<file path="config.mk">
export PLATFORM = ihp-sg13g2
export DESIGN_NAME = bga_scan_sequencer_flat
export DESIGN_NICKNAME = d
export VERILOG_FILES = /design/src/rtl/bga_scan_sequencer_pkg.sv /design/src/rtl/bga_scan_sequencer_if.sv /design/src/rtl/bga_scan_compare.sv /design/src/rtl/bga_scan_sequencer.sv /design/src/flat_wrapper.sv
export SDC_FILE = /design/constraint.sdc
export NUM_CORES = 1
export LEC_CHECK = 0
export ABC_AREA = 1
export BUFFER_PORTS_ARGS = -buffer_cell sg13g2_buf_4
export CAP_MARGIN = 20
export CORE_UTILIZATION = 49
export DETAILED_ROUTE_END_ITERATION = 10
export PLACE_DENSITY = 0.77
export SYNTH_ARGS = -nofsm -noshare
export SYNTH_HDL_FRONTEND = slang
export SYNTH_SLANG_ARGS = --single-unit
</file>
<file path="constraint.sdc">
create_clock -name clk -period 1.6 [get_ports clk]
set_clock_uncertainty 0.2 [all_clocks]
set_input_delay 0.08 -clock clk [delete_from_list [all_inputs] [get_ports clk]]
set_output_delay 0.08 -clock clk [all_outputs]
set_load 0.05 [all_outputs]
</file>
<file path="src/rtl/bga_scan_sequencer_pkg.sv">
// ---------------------------------------------------------------------------
// bga_scan_sequencer_pkg
//
// Purpose : shared definitions for the BGA solder-joint loopback scan.
//           Holds the default pin-pair count and dwell, the index and
//           counter width derivations, the FSM state encoding and the
//           pattern-select encoding.
// Ports   : none (package)
// ---------------------------------------------------------------------------
package bga_scan_sequencer_pkg;

    localparam int N_PAIR_DEFAULT = 86;
    localparam int DWELL_DEFAULT  = 32;

    // Width of a step index able to address n pairs (never below 1 bit).
    function automatic int idx_width(input int n);
        return (n > 1) ? $clog2(n) : 1;
    endfunction

    // Width of a counter able to hold the value n (0..n inclusive).
    function automatic int cnt_width(input int n);
        return (n > 0) ? $clog2(n + 1) : 1;
    endfunction

    typedef enum logic [1:0] {
        IDLE = 2'd0,
        RUN  = 2'd1,
        DONE = 2'd2
    } scan_state_t;

    // pattern_sel encoding
    localparam logic PAT_WALK_ONE  = 1'b0;
    localparam logic PAT_WALK_ZERO = 1'b1;

endpackage

</file>
<file path="src/rtl/bga_scan_sequencer_if.sv">
// ---------------------------------------------------------------------------
// bga_scan_sequencer_if
//
// Purpose : request/status bundle between the scan sequencer and the
//           status/LED logic.
// Signals : start           - single-cycle scan request
//           pattern_sel     - 0 walking-one, 1 walking-zero
//           busy, done      - scan running / one-cycle completion pulse
//           pass            - last completed scan had no failures
//           fail_cnt        - failing steps in the last scan
//           first_fail_idx  - step index of the first failure
//           first_fail_diff - driven XOR sampled at the first failure
//           fail_sticky     - any failure since reset
// Modports: master (requester / status consumer), slave (sequencer)
// ---------------------------------------------------------------------------
interface bga_scan_sequencer_if
    import bga_scan_sequencer_pkg::*;
#(
    parameter int N_PAIR = N_PAIR_DEFAULT,
    parameter int IDX_W  = idx_width(N_PAIR),
    parameter int CNT_W  = cnt_width(N_PAIR)
);

    logic              start;
    logic              pattern_sel;
    logic              busy;
    logic              done;
    logic              pass;
    logic [CNT_W-1:0]  fail_cnt;
    logic [IDX_W-1:0]  first_fail_idx;
    logic [N_PAIR-1:0] first_fail_diff;
    logic              fail_sticky;

    modport master (
        output start,
        output pattern_sel,
        input  busy,
        input  done,
        input  pass,
        input  fail_cnt,
        input  first_fail_idx,
        input  first_fail_diff,
        input  fail_sticky
    );

    modport slave (
        input  start,
        input  pattern_sel,
        output busy,
        output done,
        output pass,
        output fail_cnt,
        output first_fail_idx,
        output first_fail_diff,
        output fail_sticky
    );

endinterface

</file>
<file path="src/rtl/bga_scan_compare.sv">
// ---------------------------------------------------------------------------
// bga_scan_compare
//
// Purpose : compares the driven pattern against the synchronised loopback
//           sample. Purely combinational; kept as its own block so the
//           wide XOR and OR-reduce can be pipelined later without touching
//           the sequencer.
// Ports   : pattern  in  N_PAIR  currently driven pattern
//           sampled  in  N_PAIR  synchronised loopback inputs
//           mismatch out 1       any bit differs
//           diff     out N_PAIR  pattern XOR sampled
// ---------------------------------------------------------------------------
module bga_scan_compare
    import bga_scan_sequencer_pkg::*;
#(
    parameter int N_PAIR = N_PAIR_DEFAULT
) (
    input  logic [N_PAIR-1:0] pattern,
    input  logic [N_PAIR-1:0] sampled,
    output logic              mismatch,
    output logic [N_PAIR-1:0] diff
);

    assign diff     = pattern ^ sampled;
    assign mismatch = |diff;

endmodule

</file>
<file path="src/rtl/bga_scan_sequencer.sv">
// ---------------------------------------------------------------------------
// bga_scan_sequencer
//
// Purpose : walks a one-hot (or one-cold) pattern across all pin pairs,
//           holding each step for DWELL cycles, and compares the
//           double-synchronised loopback against the driven pattern on the
//           last dwell cycle. Records failure count, first failing step and
//           its difference vector, plus a sticky fail flag.
// Ports   : clk       in   system clock
//           reset_n   in   asynchronous active-low reset
//           ctrl      slave modport of bga_scan_sequencer_if
//                          (start/pattern_sel in; busy/done/pass/status out)
//           scan_out  out  N_PAIR registered drive to the _o pins
//           scan_in   in   N_PAIR raw _i pins, asynchronous to the pattern
// ---------------------------------------------------------------------------
module bga_scan_sequencer
    import bga_scan_sequencer_pkg::*;
#(
    parameter int N_PAIR = N_PAIR_DEFAULT,
    parameter int DWELL  = DWELL_DEFAULT,
    parameter int IDX_W  = idx_width(N_PAIR),
    parameter int CNT_W  = cnt_width(N_PAIR)
) (
    input  logic                 clk,
    input  logic                 reset_n,
    bga_scan_sequencer_if.slave  ctrl,
    output logic [N_PAIR-1:0]    scan_out,
    input  logic [N_PAIR-1:0]    scan_in
);

    localparam int                DW_W       = (DWELL > 1) ? $clog2(DWELL) : 1;
    localparam logic [DW_W-1:0]   DWELL_LAST = DW_W'(DWELL - 1);
    localparam logic [IDX_W-1:0]  LAST_STEP  = IDX_W'(N_PAIR - 1);
    localparam logic [CNT_W-1:0]  CNT_MAX    = '1;
    localparam logic [N_PAIR-1:0] FIRST_ONE  = N_PAIR'(1);

    scan_state_t       state;
    scan_state_t       state_next;

    logic              armed;
    logic              walk_zero;
    logic [IDX_W-1:0]  step;
    logic [DW_W-1:0]   dwell_cnt;
    logic [N_PAIR-1:0] sync0;
    logic [N_PAIR-1:0] sync1;
    logic              mismatch;
    logic [N_PAIR-1:0] diff;

    logic              busy;
    logic              done;
    logic              accept;
    logic              step_end;
    logic              last_step;
    logic              fail_record;

    logic              pass;
    logic [CNT_W-1:0]  fail_cnt;
    logic [CNT_W-1:0]  fail_cnt_next;
    logic [IDX_W-1:0]  first_fail_idx;
    logic [N_PAIR-1:0] first_fail_diff;
    logic              fail_sticky;

    // During RUN the registered drive is exactly the current step pattern,
    // so it doubles as the compare reference.
    bga_scan_compare #(
        .N_PAIR (N_PAIR)
    ) u_compare (
        .pattern  (scan_out),
        .sampled  (sync1),
        .mismatch (mismatch),
        .diff     (diff)
    );

    always_ff @(posedge clk or negedge reset_n) begin
        if (!reset_n) begin
            state <= IDLE;
        end else begin
            state <= state_next;
        end
    end

    // armed stays low for the first edge after reset release so a start
    // coinciding with deassertion is dropped.
    always_comb begin
        state_next = state;
        busy       = 1'b0;
        done       = 1'b0;
        accept     = 1'b0;
        step_end   = 1'b0;
        last_step  = 1'b0;
        case (state)
            IDLE: begin
                if (ctrl.start && armed) begin
                    accept     = 1'b1;
                    state_next = RUN;
                end
            end
            RUN: begin
                busy = 1'b1;
                if (dwell_cnt == DWELL_LAST) begin
                    step_end = 1'b1;
                    if (step == LAST_STEP) begin
                        last_step  = 1'b1;
                        state_next = DONE;
                    end
                end
            end
            DONE: begin
                done       = 1'b1;
                state_next = IDLE;
            end
            default: begin
                state_next = IDLE;
            end
        endcase
    end

    // Failure counter update; saturates rather than wrapping so a long
    // failing scan never reads back as clean.
    always_comb begin
        fail_record   = step_end && mismatch;
        fail_cnt_next = fail_cnt;
        if (accept) begin
            fail_cnt_next = '0;
        end else if (fail_record && (fail_cnt != CNT_MAX)) begin
            fail_cnt_next = fail_cnt + CNT_W'(1);
        end
    end

    // Two-flop synchroniser for the looped-back pins.
    always_ff @(posedge clk or negedge reset_n) begin
        if (!reset_n) begin
            sync0 <= '0;
            sync1 <= '0;
            armed <= 1'b0;
        end else begin
            sync0 <= scan_in;
            sync1 <= sync0;
            armed <= 1'b1;
        end
    end

    // Step/dwell counters, pattern drive and result capture. The pattern
    // advances by shifting the registered drive; walking-zero shifts in a
    // one so the single zero moves up. pass is computed from the updated
    // count so a failure on the final compare is included.
    always_ff @(posedge clk or negedge reset_n) begin
        if (!reset_n) begin
            walk_zero       <= 1'b0;
            step            <= '0;
            dwell_cnt       <= '0;
            scan_out        <= '0;
            pass            <= 1'b0;
            fail_cnt        <= '0;
            first_fail_idx  <= '0;
            first_fail_diff <= '0;
            fail_sticky     <= 1'b0;
        end else begin
            fail_cnt <= fail_cnt_next;
            if (accept) begin
                walk_zero       <= (ctrl.pattern_sel == PAT_WALK_ZERO);
                step            <= '0;
                dwell_cnt       <= '0;
                pass            <= 1'b0;
                first_fail_idx  <= '0;
                first_fail_diff <= '0;
                scan_out        <= (ctrl.pattern_sel == PAT_WALK_ZERO) ? ~FIRST_ONE : FIRST_ONE;
            end else if (busy) begin
                if (step_end) begin
                    dwell_cnt <= '0;
                    if (last_step) begin
                        scan_out <= walk_zero ? '1 : '0;
                        pass     <= (fail_cnt_next == '0);
                    end else begin
                        step     <= step + IDX_W'(1);
                        scan_out <= {scan_out[N_PAIR-2:0], walk_zero};
                    end
                end else begin
                    dwell_cnt <= dwell_cnt + DW_W'(1);
                end
                if (fail_record) begin
                    fail_sticky <= 1'b1;
                    if (fail_cnt == '0) begin
                        first_fail_idx  <= step;
                        first_fail_diff <= diff;
                    end
                end
            end
        end
    end

    assign ctrl.busy            = busy;
    assign ctrl.done            = done;
    assign ctrl.pass            = pass;
    assign ctrl.fail_cnt        = fail_cnt;
    assign ctrl.first_fail_idx  = first_fail_idx;
    assign ctrl.first_fail_diff = first_fail_diff;
    assign ctrl.fail_sticky     = fail_sticky;

endmodule
</file>
<file path="src/flat_wrapper.sv">
// flat-port wrapper written by rule: the top's interface ports become plain ports
module bga_scan_sequencer_flat import bga_scan_sequencer_pkg::*;
#(
    parameter int N_PAIR = N_PAIR_DEFAULT,
    parameter int DWELL  = DWELL_DEFAULT,
    parameter int IDX_W  = idx_width(N_PAIR),
    parameter int CNT_W  = cnt_width(N_PAIR)
)
  (clk, reset_n, scan_out, scan_in, ctrl_start, ctrl_pattern_sel, ctrl_busy, ctrl_done, ctrl_pass, ctrl_fail_cnt, ctrl_first_fail_idx, ctrl_first_fail_diff, ctrl_fail_sticky);
  bga_scan_sequencer_if #(.N_PAIR(N_PAIR), .IDX_W(IDX_W), .CNT_W(CNT_W)) ctrl_i ();
  input  logic clk;
  input  logic reset_n;
  output logic [N_PAIR-1:0] scan_out;
  input  logic [N_PAIR-1:0] scan_in;
  input wire logic [$bits(ctrl_i.start)-1:0] ctrl_start;
  input wire logic [$bits(ctrl_i.pattern_sel)-1:0] ctrl_pattern_sel;
  output wire logic [$bits(ctrl_i.busy)-1:0] ctrl_busy;
  output wire logic [$bits(ctrl_i.done)-1:0] ctrl_done;
  output wire logic [$bits(ctrl_i.pass)-1:0] ctrl_pass;
  output wire logic [$bits(ctrl_i.fail_cnt)-1:0] ctrl_fail_cnt;
  output wire logic [$bits(ctrl_i.first_fail_idx)-1:0] ctrl_first_fail_idx;
  output wire logic [$bits(ctrl_i.first_fail_diff)-1:0] ctrl_first_fail_diff;
  output wire logic [$bits(ctrl_i.fail_sticky)-1:0] ctrl_fail_sticky;
  assign ctrl_i.start = ctrl_start;
  assign ctrl_i.pattern_sel = ctrl_pattern_sel;
  assign ctrl_busy = ctrl_i.busy;
  assign ctrl_done = ctrl_i.done;
  assign ctrl_pass = ctrl_i.pass;
  assign ctrl_fail_cnt = ctrl_i.fail_cnt;
  assign ctrl_first_fail_idx = ctrl_i.first_fail_idx;
  assign ctrl_first_fail_diff = ctrl_i.first_fail_diff;
  assign ctrl_fail_sticky = ctrl_i.fail_sticky;
  bga_scan_sequencer #(.N_PAIR(N_PAIR), .DWELL(DWELL), .IDX_W(IDX_W), .CNT_W(CNT_W)) u_core (.clk(clk), .reset_n(reset_n), .ctrl(ctrl_i), .scan_out(scan_out), .scan_in(scan_in));
endmodule
</file>
==> run_summary.xml, run 1 <==
<?xml version="1.0" encoding="UTF-8"?>
<metrics>
  <group name="floorplan">
    <metric name="floorplan.die.width" unit="um">266</metric>
    <metric name="die_outline_area" unit="mm2">0.0709</metric>
    <metric name="well_tap_count" unit="">0</metric>
    <metric name="core.rowCount" unit="">60</metric>
    <metric name="floorplan.initialDensity" unit="%">50.0</metric>
    <metric name="num_io_pins" unit="">280</metric>
    <metric name="die_h" unit="um">266</metric>
    <metric name="placeableCoreArea" unit="mm2">0.0524</metric>
  </group>
  <group name="outcome">
    <metric name="run_status" unit="">finished with violations</metric>
    <metric name="failed_checks" unit="">negative hold slack, negative setup slack</metric>
  </group>
  <group name="timing">
    <metric name="timing.final.hold_violations" unit="">3</metric>
    <metric name="pins_over_their_fanout_limit" unit="">0</metric>
    <metric name="layout_setup_ws" unit="ns">-0.326</metric>
    <metric name="slew_margin_rel" unit="%">88.3</metric>
    <metric name="post-route-min-period" unit="ns">1.93</metric>
    <metric name="fin_hold_ws" unit="ns">-0.00356</metric>
    <metric name="achievable-frequency" unit="GHz">0.519</metric>
    <metric name="final_max_slew_viol_count" unit="">0</metric>
    <metric name="worst_slew_pin_slew" unit="ns">0.294</metric>
    <metric name="min_period_over_period" unit="%">120</metric>
    <metric name="grt_setup_unrepaired" unit="">yes</metric>
    <metric name="setup_viol" unit="">132</metric>
  </group>
  <group name="critical_path">
    <metric name="regToRegSetupSlack" unit="ns">-0.33</metric>
    <metric name="biggest_fanout_along_the_worst_timing_path" unit="">7</metric>
    <metric name="regToRegEndpoint" unit="">u_core.ctrl.first_fail_diff[53]</metric>
    <metric name="cp_cell_sequence" unit="">xnor2_1, nand4_1, nor2_1, nand2_2, nor2_2, nand2_2, nand2_2, nor2b_2, nor2_2, buf_8, buf_16, buf_16, nand2_2, o21ai_1</metric>
    <metric name="worst_path_largest_cell_delay" unit="ns">0.25</metric>
    <metric name="critPathLaunchType" unit="">flip-flop</metric>
    <metric name="critPathArrivalTime" unit="ns">1.90</metric>
    <metric name="critical-path-top-cell-by-count" unit="">nand2_2</metric>
    <metric name="worst_ep_required_time" unit="ns">1.57</metric>
    <metric name="path_class" unit="">reg2reg</metric>
    <metric name="critical_path.endpoint_type" unit="">flip-flop</metric>
    <metric name="critical_path.reg2reg.startpoint" unit="">u_core.scan_out[58]</metric>
    <metric name="worst_r2r_path_depth" unit="">14</metric>
    <metric name="critical_path.slowest_cell" unit="">nand4_1</metric>
    <metric name="critPathTopFamily" unit="">simple AND/OR/NAND/NOR gates</metric>
    <metric name="critical_path_buf_inv_count" unit="">3</metric>
  </group>
  <group name="power">
    <metric name="powerDensity" unit="mW/mm2">532</metric>
    <metric name="power.total" unit="mW">20.7</metric>
    <metric name="total_leakage_power" unit="nW">1290</metric>
    <metric name="peakVddDrop" unit="V">0.0134</metric>
  </group>
  <group name="detailed_routing">
    <metric name="wl" unit="um">68600</metric>
    <metric name="detail_route.drc_violations" unit="">0</metric>
    <metric name="avgRoutedWirePerCell" unit="um">34.1</metric>
    <metric name="firstDrtPassIters" unit="">4</metric>
    <metric name="route.vias.total" unit="">12039</metric>
    <metric name="drt-vias-per-instance" unit="">5.98</metric>
    <metric name="detailed_route_iter0_violations" unit="">929</metric>
    <metric name="drt.antenna.violating_nets" unit="">0</metric>
  </group>
  <group name="grt">
    <metric name="grt_first_pass_wirelength" unit="um">97100</metric>
    <metric name="first_global_vias" unit="">11896</metric>
    <metric name="groute.usage.overall" unit="%">12.2</metric>
    <metric name="grt.overflow.total" unit="">0</metric>
    <metric name="number_of_antenna_violations_at_the_first_check_in_global_routing" unit="">0</metric>
    <metric name="grt_max_degree" unit="">9</metric>
  </group>
  <group name="cts">
    <metric name="worst_skew_pair.late_latency" unit="ns">0.33</metric>
    <metric name="cts_root_buffer" unit="">buf_8</metric>
    <metric name="clk_transition_reported_paths" unit="ns">0.03</metric>
    <metric name="tritoncts" unit="">built</metric>
    <metric name="h_tree_level_count" unit="">3</metric>
    <metric name="tritoncts_num_sinks" unit="">376</metric>
    <metric name="clock_tree.buffer_depth" unit="">3</metric>
    <metric name="tritoncts.num_buffers" unit="">56</metric>
  </group>
  <group name="synthesis">
    <metric name="synth_area" unit="mm2">0.0262</metric>
    <metric name="synth_cell_type_count" unit="">26</metric>
    <metric name="synth-seq-cells" unit="">376</metric>
    <metric name="yosys_warnings" unit="">1</metric>
    <metric name="postSynthNetCount" unit="">1253</metric>
    <metric name="synth-compound-area-share" unit="%">3.88</metric>
    <metric name="synth.avg_cell_area" unit="um2">22.5</metric>
    <metric name="yosys-mux-area-fraction" unit="%">0.0693</metric>
    <metric name="synthSimpleGateAreaFrac" unit="%">16.2</metric>
    <metric name="largest_family_of_logic_cells_by_synthesized_area" unit="">simple AND/OR/NAND/NOR gates</metric>
    <metric name="synth-xor-area-share" unit="%">4.77</metric>
    <metric name="syn_inst" unit="">1163</metric>
    <metric name="synth.yosys.seq_area_share" unit="%">70.3</metric>
  </group>
  <group name="layout">
    <metric name="mostFrequentLayoutCell" unit="">buf_4</metric>
    <metric name="layout-area-overhead-vs-synth" unit="%">48.6</metric>
    <metric name="diodes" unit="">0</metric>
    <metric name="num-fill-cells" unit="">1906</metric>
    <metric name="final_util" unit="%">74.3</metric>
    <metric name="design.final.nets" unit="">2105</metric>
    <metric name="finish.cell_count_without_fillers" unit="">2014</metric>
    <metric name="layout-drive-gt1-share" unit="%">33.7</metric>
    <metric name="most-common-layout-cells" unit="">294 x buf_4, 289 x dfrbpq_1, 286 x buf_1, 197 x nand2_1, 174 x dlygate4sd3_1</metric>
  </group>
  <group name="worst_hold_path">
    <metric name="hold_path.class" unit="">reg2reg</metric>
    <metric name="holdPathStages" unit="">0</metric>
    <metric name="worst_hold_path.endpoint" unit="">u_core.sync1[74]</metric>
    <metric name="worstHoldStart" unit="">u_core.sync0[74]</metric>
  </group>
  <group name="run">
    <metric name="max_cap_viol_count" unit="">0</metric>
  </group>
  <group name="placed_design">
    <metric name="io_buffer_count" unit="">279</metric>
    <metric name="gp_congestion" unit="">0.546</metric>
    <metric name="dp_hpwl" unit="um">46400</metric>
    <metric name="preCtsSetupSlack" unit="ns">-0.337</metric>
    <metric name="placed_cell_count" unit="">1737</metric>
  </group>
</metrics>
## logic make-up (layout without fill, tap and decap cells)
family / after synthesis / count (layout)
buf+inv: 90 / 941
flops: 376 / 376
xor+xnor: 86 / 86
compound gates: 112 / 112
other cells: 1 / 1
simple gates: 497 / 497
mux: 1 / 1
## worst register-to-register path, stage delays in order, from the launching register on
cell and delay, ns:
dfrbpq_2 0.19, xnor2_1 0.21, nand4_1 0.25, nor2_1 0.12, nand2_2 0.08, nor2_2 0.07, nand2_2 0.07, nand2_2 0.05
nor2b_2 0.04, nor2_2 0.08, buf_8 0.12, buf_16 0.09, buf_16 0.08, nand2_2 0.04, o21ai_1 0.07
## sequential cells by signal (all words and copies together), names as in the netlist, 2 cells and up
signal	count
u_core.ctrl.fail_cnt	7
u_core.ctrl.first_fail_diff	86
u_core.ctrl.first_fail_idx	7
u_core.dwell_cnt	5
u_core.scan_out	86
u_core.state	2
u_core.step	7
u_core.sync0	86
u_core.sync1	86
## cell type report
cell class | instances | area, um2 | share of cell area (%)
Timing Repair Buffer | 846 | 11000 | 28.4
Inverter | 38 | 225 | 0.578
Tie cell | 1 | 7.26 | 0.0187
Sequential cell | 376 | 18600 | 47.7
Multi-Input combinational cell | 696 | 6670 | 17.1
Clock buffer | 57 | 2390 | 6.14
## stage by stage
| stage | setup TNS, ns | hold WS, ns | cell area, um2 |
|---|---|---|---|
| 2_1_floorplan | -0.862 | -0.0878 | 26400 |
| 3_3_place_gp | -29.33 | -0.0282 | 32600 |
| 3_5_place_dp | -31.56 | -0.0282 | 32600 |
| 4_1_cts | -17.67 | 0.0000284 | 38200 |
| 5_1_grt | -44.83 | -0.0148 | 38900 |
| 6_report | -27.16 | -0.00356 | 38900 |
## synthesized netlist by cell type
library cell	n	area [um2]
nor4_1	2	21.8
buf_8	9	212
mux2_1	1	18.1
nor2_2	8	87.1
nor2b_2	4	50.8
buf_16	10	454
tiehi	1	7.26
buf_4	15	218
xnor2_1	82	1190
dfrbpq_1	376	18400
nand2_2	92	1000
buf_1	9	65.3
nand2_1	227	1650
inv_2	2	14.5
nand3_1	96	871
nor3_1	4	36.3
inv_1	36	196
nor2b_1	2	18.1
xor2_1	4	58.1
nand2b_1	2	18.1
nand4_1	14	152
a21oi_1	8	72.6
buf_2	9	81.6
and2_1	2	18.1
nor2_1	44	319
o21ai_1	104	943
## repair_timing
item | CTS | global route
endpoints found under the setup margin | 192 | 195
endpoints found under the hold margin | 150 | 23
setup buffers | 33 | 20
pin swaps | 8 | 13
hold buffers | 151 | 23
resized for setup | 76 | 38
## worst max path at each step
stage | start | end | slack, ns | cells after the start
5_1_grt | u_core.scan_out[58] | u_core.ctrl.first_fail_diff[70] | -0.45 | 14
4_1_cts | u_core.scan_out[73] | u_core.ctrl.first_fail_diff[27] | -0.23 | 15
6_report | u_core.scan_out[58] | u_core.ctrl.first_fail_diff[53] | -0.33 | 14
3_5_place_dp | u_core.scan_out[33] | u_core.ctrl.first_fail_diff[11] | -0.34 | 14
3_3_place_gp | u_core.scan_out[77] | u_core.ctrl.first_fail_diff[3] | -0.32 | 13
2_1_floorplan | u_core.scan_out[41] | u_core.ctrl.first_fail_diff[70] | -0.01 | 15
## layer usage
metal / GRT usage (%) / up-vias / routed length (um)
Metal1: - / 5792 / -
Metal3: 17.3 / 467 / 27200
Metal2: 32.3 / 5776 / 37600
Metal4: 0.803 / 4 / 3720
Metal5: 0 / - / 27
## power by group
part,switching (mW),internal [mW]
registers,0.0481,12.4
logic,0.305,0.447
clock network,2.72,4.75
(Power assumes the default switching activity.)
==> inputs of run 2 (changes only) <==
Settings changed: SKIP_CTS_REPAIR_TIMING from default to 1.
==> run_summary.xml, run 2 (synthesis gave the netlist of run 1 again) <==
<?xml version="1.0" encoding="UTF-8"?>
<metrics>
  <group name="timing">
    <metric name="post-route-min-period" unit="ns">1.90</metric>
    <metric name="grt_setup_unrepaired" unit="">yes</metric>
    <metric name="final_max_slew_viol_count" unit="">0</metric>
    <metric name="achievable-frequency" unit="GHz">0.527</metric>
    <metric name="layout_setup_ws" unit="ns">-0.297</metric>
    <metric name="setup_viol" unit="">147</metric>
    <metric name="pins_over_their_fanout_limit" unit="">0</metric>
    <metric name="worst_slew_pin_slew" unit="ns">0.262</metric>
    <metric name="fin_hold_ws" unit="ns">-0.0132</metric>
    <metric name="timing.final.hold_violations" unit="">31</metric>
    <metric name="min_period_over_period" unit="%">119</metric>
    <metric name="slew_margin_rel" unit="%">89.6</metric>
  </group>
  <group name="grt">
    <metric name="grt_first_pass_wirelength" unit="um">84600</metric>
    <metric name="groute.usage.overall" unit="%">10.6</metric>
    <metric name="number_of_antenna_violations_at_the_first_check_in_global_routing" unit="">0</metric>
    <metric name="grt_max_degree" unit="">9</metric>
    <metric name="first_global_vias" unit="">10779</metric>
    <metric name="grt.overflow.total" unit="">0</metric>
  </group>
  <group name="layout">
    <metric name="finish.cell_count_without_fillers" unit="">2003</metric>
    <metric name="layout.area.seq" unit="mm2">0.0186</metric>
    <metric name="design.final.nets" unit="">2094</metric>
    <metric name="layout-area-overhead-vs-synth" unit="%">47.4</metric>
    <metric name="most-common-layout-cells" unit="">294 x buf_1, 294 x buf_4, 289 x dfrbpq_1, 197 x nand2_1, 168 x dlygate4sd3_1</metric>
    <metric name="diodes" unit="">0</metric>
    <metric name="num-fill-cells" unit="">1962</metric>
    <metric name="layout-drive-gt1-share" unit="%">33.2</metric>
    <metric name="multi_input_combinational_cell_area" unit="mm2">0.00668</metric>
  </group>
  <group name="detailed_routing">
    <metric name="drt.antenna.violating_nets" unit="">0</metric>
    <metric name="drt-vias-per-instance" unit="">5.79</metric>
    <metric name="wl_metal2" unit="um">37200</metric>
    <metric name="detail_route.drc_violations" unit="">0</metric>
    <metric name="route.vias.total" unit="">11606</metric>
    <metric name="avgRoutedWirePerCell" unit="um">33.1</metric>
    <metric name="firstDrtPassIters" unit="">4</metric>
    <metric name="wl" unit="um">66400</metric>
    <metric name="metal4RoutedLength" unit="um">2680</metric>
    <metric name="detailed_route_iter0_violations" unit="">824</metric>
    <metric name="metal3RoutedLength" unit="um">26500</metric>
  </group>
  <group name="floorplan">
    <metric name="floorplan.die.width" unit="um">266</metric>
    <metric name="die_h" unit="um">266</metric>
    <metric name="floorplan.initialDensity" unit="%">50.0</metric>
    <metric name="num_io_pins" unit="">280</metric>
    <metric name="die_outline_area" unit="mm2">0.0709</metric>
    <metric name="well_tap_count" unit="">0</metric>
    <metric name="core.rowCount" unit="">60</metric>
    <metric name="placeableCoreArea" unit="mm2">0.0524</metric>
  </group>
  <group name="placed_design">
    <metric name="io_buffer_count" unit="">279</metric>
    <metric name="gp_congestion" unit="">0.546</metric>
    <metric name="placed_cell_count" unit="">1737</metric>
    <metric name="dp_hpwl" unit="um">46400</metric>
  </group>
  <group name="critical_path">
    <metric name="biggest_fanout_along_the_worst_timing_path" unit="">8</metric>
    <metric name="cp_cell_sequence" unit="">xnor2_1, buf_2, nand2_1, nor2_1, nand2_1, nor2_2, nand2_2, nor2_2, nand2_2, nand2_2, nor2b_2, nor2_2, buf_8, buf_16, buf_16, nand2_2, o21ai_1</metric>
    <metric name="critical_path.reg2reg.startpoint" unit="">u_core.sync1[67]</metric>
    <metric name="path_class" unit="">reg2reg</metric>
    <metric name="worst_path_largest_cell_delay" unit="ns">0.19</metric>
    <metric name="critPathArrivalTime" unit="ns">1.86</metric>
    <metric name="crit_start" unit="">u_core.sync1[67]</metric>
    <metric name="critPathLaunchType" unit="">flip-flop</metric>
    <metric name="critical_path.endpoint_type" unit="">flip-flop</metric>
    <metric name="worst_ep_required_time" unit="ns">1.57</metric>
    <metric name="critical-path-top-cell-by-count" unit="">nand2_2</metric>
    <metric name="critPathTopFamily" unit="">simple AND/OR/NAND/NOR gates</metric>
    <metric name="critical_path.slowest_cell" unit="">dfrbpq_1</metric>
    <metric name="critical_path_buf_inv_count" unit="">4</metric>
  </group>
  <group name="cts">
    <metric name="cts_root_buffer" unit="">buf_8</metric>
    <metric name="tritoncts.num_buffers" unit="">56</metric>
    <metric name="h_tree_level_count" unit="">3</metric>
    <metric name="clk_transition_reported_paths" unit="ns">0.03</metric>
    <metric name="tritoncts_num_sinks" unit="">376</metric>
    <metric name="worst_skew_pair.late_latency" unit="ns">0.32</metric>
    <metric name="clock_tree.buffer_depth" unit="">3</metric>
    <metric name="tritoncts" unit="">built</metric>
  </group>
  <group name="power">
    <metric name="power.total" unit="mW">20.6</metric>
    <metric name="total_leakage_power" unit="nW">1300</metric>
    <metric name="powerDensity" unit="mW/mm2">533</metric>
    <metric name="peakVddDrop" unit="V">0.0262</metric>
  </group>
  <group name="outcome">
    <metric name="failed_checks" unit="">negative hold slack, negative setup slack</metric>
    <metric name="run_status" unit="">finished with violations</metric>
  </group>
  <group name="worst_hold_path">
    <metric name="worstHoldStart" unit="">u_core.sync0[81]</metric>
    <metric name="hold_path.class" unit="">reg2reg</metric>
  </group>
  <group name="run">
    <metric name="max_cap_viol_count" unit="">0</metric>
  </group>
</metrics>
## run 2: changes by cell type in the layout (fill, tap and decap cells not counted), moves of 2 or more
| cell | change |
|---|---|
| buf_1 | +8 |
| buf_16 | -2 |
| dlygate4sd3_1 | -6 |
| buf_2 | -6 |
| buf_8 | -5 |
## run 2: report_power, final
group / switching (mW) / total [mW] / internal (mW)
logic: 0.298 / 0.732 / 0.434
registers: 0.0459 / 12.5 / 12.4
clock network: 2.64 / 7.39 / 4.75
total: 2.99 / 20.6 / 17.6
## run 2: metrics by stage
step | TNS, ns | util (%) | hold WS, ns | worst slack (ns) | area [um2]
floorplan | -0.862 | - | -0.0878 | -0.0124 | 26400
global placement | -29.33 | 62.2 | -0.0282 | -0.322 | 32600
detailed placement | -31.56 | 62.2 | -0.0282 | -0.337 | 32600
CTS | -33.82 | 66.8 | -0.383 | -0.339 | 35000
global route | -43.33 | 73.7 | -0.0104 | -0.404 | 38600
finish | -23.29 | 73.7 | -0.0132 | -0.297 | 38600
## run 2: layout make-up
cell class,instances,share of cell area (%)
clock buffers,57,6.19
inverters,38,0.555
multi-input cells,696,17.3
flip-flops and latches,376,48.1
tie cells,1,0.0188
repair buffers,835,27.8
## run 2: per-layer routing
layer | track usage (%) | part of all wire [%] | vias to the layer above
Metal1 | - | - | 5771
Metal2 | 26.5 | 56 | 5482
Metal3 | 16.5 | 40 | 353
Metal4 | 0.341 | 4.0 | 0
Metal5 | 0 | 0 | -
## run 2: final timing paths
kind | slack, ns | to | cells after the start
worst max-delay path | -0.30 | u_core.ctrl.first_fail_diff[69] | 17
worst min-delay path | -0.01 | u_core.sync1[81] | 0
worst max register to register | -0.30 | u_core.ctrl.first_fail_diff[69] | 17
worst min register to register | -0.01 | u_core.sync1[81] | 0
max in group asynchronous | 0.17 | u_core.sync0[57] | 6
min in group asynchronous | 0.20 | u_core.sync1[81] | 2
## run 2: worst register-to-register path, delay by kind of cell (launching register included)
kind	cells	stage delay, ns
xor gates and xnor gates	1	0.10
AOI/OAI and AO/OA	1	0.07
DFF	1	0.19
and+or+nand+nor	11	0.76
buffers and inverters	4	0.43
==> inputs of run 3 (changes only) <==
Settings changed: CORE_UTILIZATION 49 to 35, GPL_TIMING_DRIVEN from default to 0, PLACE_DENSITY 0.77 to default.
==> run_summary.xml, run 3 (synthesis gave the netlist of run 1 again) <==
<?xml version="1.0" encoding="UTF-8"?>
<metrics>
  <group name="timing">
    <metric name="setup-tns-final" unit="ns">-93.68</metric>
    <metric name="slew_margin_rel" unit="%">87.2</metric>
    <metric name="layout_setup_ws" unit="ns">-0.610</metric>
    <metric name="grt_setup_unrepaired" unit="">yes</metric>
    <metric name="post-route-min-period" unit="ns">2.21</metric>
    <metric name="achievable-frequency" unit="GHz">0.453</metric>
    <metric name="worst_slew_pin_slew" unit="ns">0.320</metric>
    <metric name="timing.final.hold_violations" unit="">36</metric>
    <metric name="pins_over_their_fanout_limit" unit="">0</metric>
    <metric name="final_max_slew_viol_count" unit="">0</metric>
    <metric name="setup_viol" unit="">194</metric>
    <metric name="fin_hold_ws" unit="ns">-0.0236</metric>
    <metric name="min_period_over_period" unit="%">138</metric>
  </group>
  <group name="power">
    <metric name="powerDensity" unit="mW/mm2">516</metric>
    <metric name="total_leakage_power" unit="nW">2610</metric>
    <metric name="peakVddDrop" unit="V">0.0234</metric>
  </group>
  <group name="floorplan">
    <metric name="floorplan.initialDensity" unit="%">35.2</metric>
    <metric name="num_io_pins" unit="">280</metric>
    <metric name="die_outline_area" unit="mm2">0.0952</metric>
    <metric name="floorplan.die.width" unit="um">309</metric>
    <metric name="well_tap_count" unit="">0</metric>
    <metric name="placeableCoreArea" unit="mm2">0.0743</metric>
    <metric name="core.rowCount" unit="">72</metric>
    <metric name="die_h" unit="um">309</metric>
  </group>
  <group name="cts">
    <metric name="tritoncts" unit="">built</metric>
    <metric name="cts_root_buffer" unit="">buf_8</metric>
    <metric name="clk_transition_reported_paths" unit="ns">0.03</metric>
    <metric name="clock_tree.buffer_depth" unit="">3</metric>
    <metric name="worst_skew_pair.late_latency" unit="ns">0.34</metric>
    <metric name="tritoncts_num_sinks" unit="">376</metric>
    <metric name="tritoncts.num_buffers" unit="">56</metric>
    <metric name="h_tree_level_count" unit="">3</metric>
  </group>
  <group name="critical_path">
    <metric name="critical_path.slowest_cell" unit="">dfrbpq_2</metric>
    <metric name="worst_ep_required_time" unit="ns">1.59</metric>
    <metric name="critPathArrivalTime" unit="ns">2.20</metric>
    <metric name="critical-path-top-cell-by-count" unit="">nand2_2</metric>
    <metric name="critical_path.endpoint_type" unit="">flip-flop</metric>
    <metric name="critPathLaunchType" unit="">flip-flop</metric>
    <metric name="regToRegSetupSlack" unit="ns">-0.61</metric>
    <metric name="cp_cell_sequence" unit="">xnor2_1, buf_2, nand4_1, nor2_1, nand2_2, nor2_2, nand2_2, nand2_2, nor2b_2, nor2_2, buf_8, buf_16, buf_2, buf_16, buf_16, nand2_2, o21ai_1</metric>
    <metric name="biggest_fanout_along_the_worst_timing_path" unit="">8</metric>
    <metric name="path_class" unit="">reg2reg</metric>
    <metric name="worst_path_largest_cell_delay" unit="ns">0.23</metric>
  </group>
  <group name="detailed_routing">
    <metric name="drt-vias-per-instance" unit="">5.67</metric>
    <metric name="drt.antenna.violating_nets" unit="">0</metric>
    <metric name="wl" unit="um">68100</metric>
    <metric name="route.vias.total" unit="">10855</metric>
    <metric name="detail_route.drc_violations" unit="">0</metric>
    <metric name="avgRoutedWirePerCell" unit="um">35.5</metric>
    <metric name="firstDrtPassIters" unit="">5</metric>
    <metric name="detailed_route_iter0_violations" unit="">578</metric>
  </group>
  <group name="layout">
    <metric name="diodes" unit="">0</metric>
    <metric name="layout-drive-gt1-share" unit="%">37.9</metric>
    <metric name="mostFrequentLayoutCell" unit="">buf_4</metric>
    <metric name="layout-area-overhead-vs-synth" unit="%">53.0</metric>
    <metric name="most-common-layout-cells" unit="">298 x buf_4, 287 x dfrbpq_1, 213 x dlygate4sd3_1, 182 x nand2_1, 137 x nand2_2</metric>
    <metric name="design.final.nets" unit="">2007</metric>
    <metric name="final_util" unit="%">53.9</metric>
    <metric name="num-fill-cells" unit="">3695</metric>
  </group>
  <group name="placed_design">
    <metric name="io_buffer_count" unit="">279</metric>
    <metric name="gp_congestion" unit="">0.543</metric>
    <metric name="dp_hpwl" unit="um">50500</metric>
    <metric name="preCtsSetupSlack" unit="ns">-1.66</metric>
  </group>
  <group name="grt">
    <metric name="grt_first_pass_wirelength" unit="um">88200</metric>
    <metric name="first_global_vias" unit="">10238</metric>
    <metric name="number_of_antenna_violations_at_the_first_check_in_global_routing" unit="">0</metric>
    <metric name="groute.usage.overall" unit="%">8.49</metric>
    <metric name="grt_max_degree" unit="">9</metric>
    <metric name="grt.overflow.total" unit="">0</metric>
  </group>
  <group name="outcome">
    <metric name="failed_checks" unit="">negative hold slack, negative setup slack</metric>
    <metric name="run_status" unit="">finished with violations</metric>
  </group>
  <group name="run">
    <metric name="max_cap_viol_count" unit="">0</metric>
  </group>
  <group name="worst_hold_path">
    <metric name="hold_path.class" unit="">in2reg</metric>
  </group>
</metrics>
## run 3: changes by cell type in the layout (fill, tap and decap cells not counted), sizes merged
cell and delta:
buf -132, dlygate4sd3 +45
## run 3: worst paths after layout
kind                                                   end                start  depth (start not counted)
max                        u_core.ctrl.first_fail_diff[83]  u_core.scan_out[26]                         17
min                                u_core.ctrl.fail_cnt[0]           ctrl_start                          5
max reg2reg                u_core.ctrl.first_fail_diff[83]  u_core.scan_out[26]                         17
min reg2reg                               u_core.sync1[29]     u_core.sync0[29]                          0
max in group asynchronous  u_core.ctrl.first_fail_diff[22]              reset_n                          7
min in group asynchronous              u_core.scan_out[84]              reset_n                          3
## run 3: layout make-up
class / count / area (um2) / area share [%]
Buffer: 47 / 1310 / 3.27
Multi-Input combinational cell: 696 / 6750 / 16.8
Clock buffer: 57 / 2390 / 5.96
Tie cell: 1 / 7.26 / 0.0181
Sequential cell: 376 / 18600 / 46.4
Inverter: 38 / 220 / 0.548
Timing Repair Buffer: 701 / 10800 / 27.0
## run 3: routing by layer
metal / vias up / global-route usage [%] / wire length, um
Metal1: 5584 / - / -
Metal2: 5073 / 20.3 / 37000
Metal3: 196 / 14.0 / 29500
Metal4: 2 / 0.267 / 1540
Metal5: - / 0 / 50
## run 3: power by group
part	internal, mW	switching [mW]
logic	0.457	0.300
registers	12.4	0.0392
clock network	4.75	2.70
total	17.6	3.03
## run 3: metrics by stage
stage / hold slack (ns) / cells / total power [mW] / cell area [um2]
floorplan: -0.0878 / 1163 / 12.6 / 26400
global placement: -0.0283 / 1442 / 13.0 / 30400
detailed placement: -0.0281 / 1559 / 13.0 / 31300
CTS: -0.416 / 1616 / 20.4 / 33600
global route: -0.0425 / 1916 / 21.1 / 40100
finish: -0.0236 / 1916 / 20.7 / 40100
## run 3: worst max-delay path, delay by kind of cell (launching register included)
kind / cells / cell delay, ns
AO/OA/AOI/OAI: 1 / 0.05
XOR/XNOR: 1 / 0.14
buffers and inverters: 6 / 0.61
flip-flops: 1 / 0.23
AND/OR/NAND/NOR: 9 / 0.85
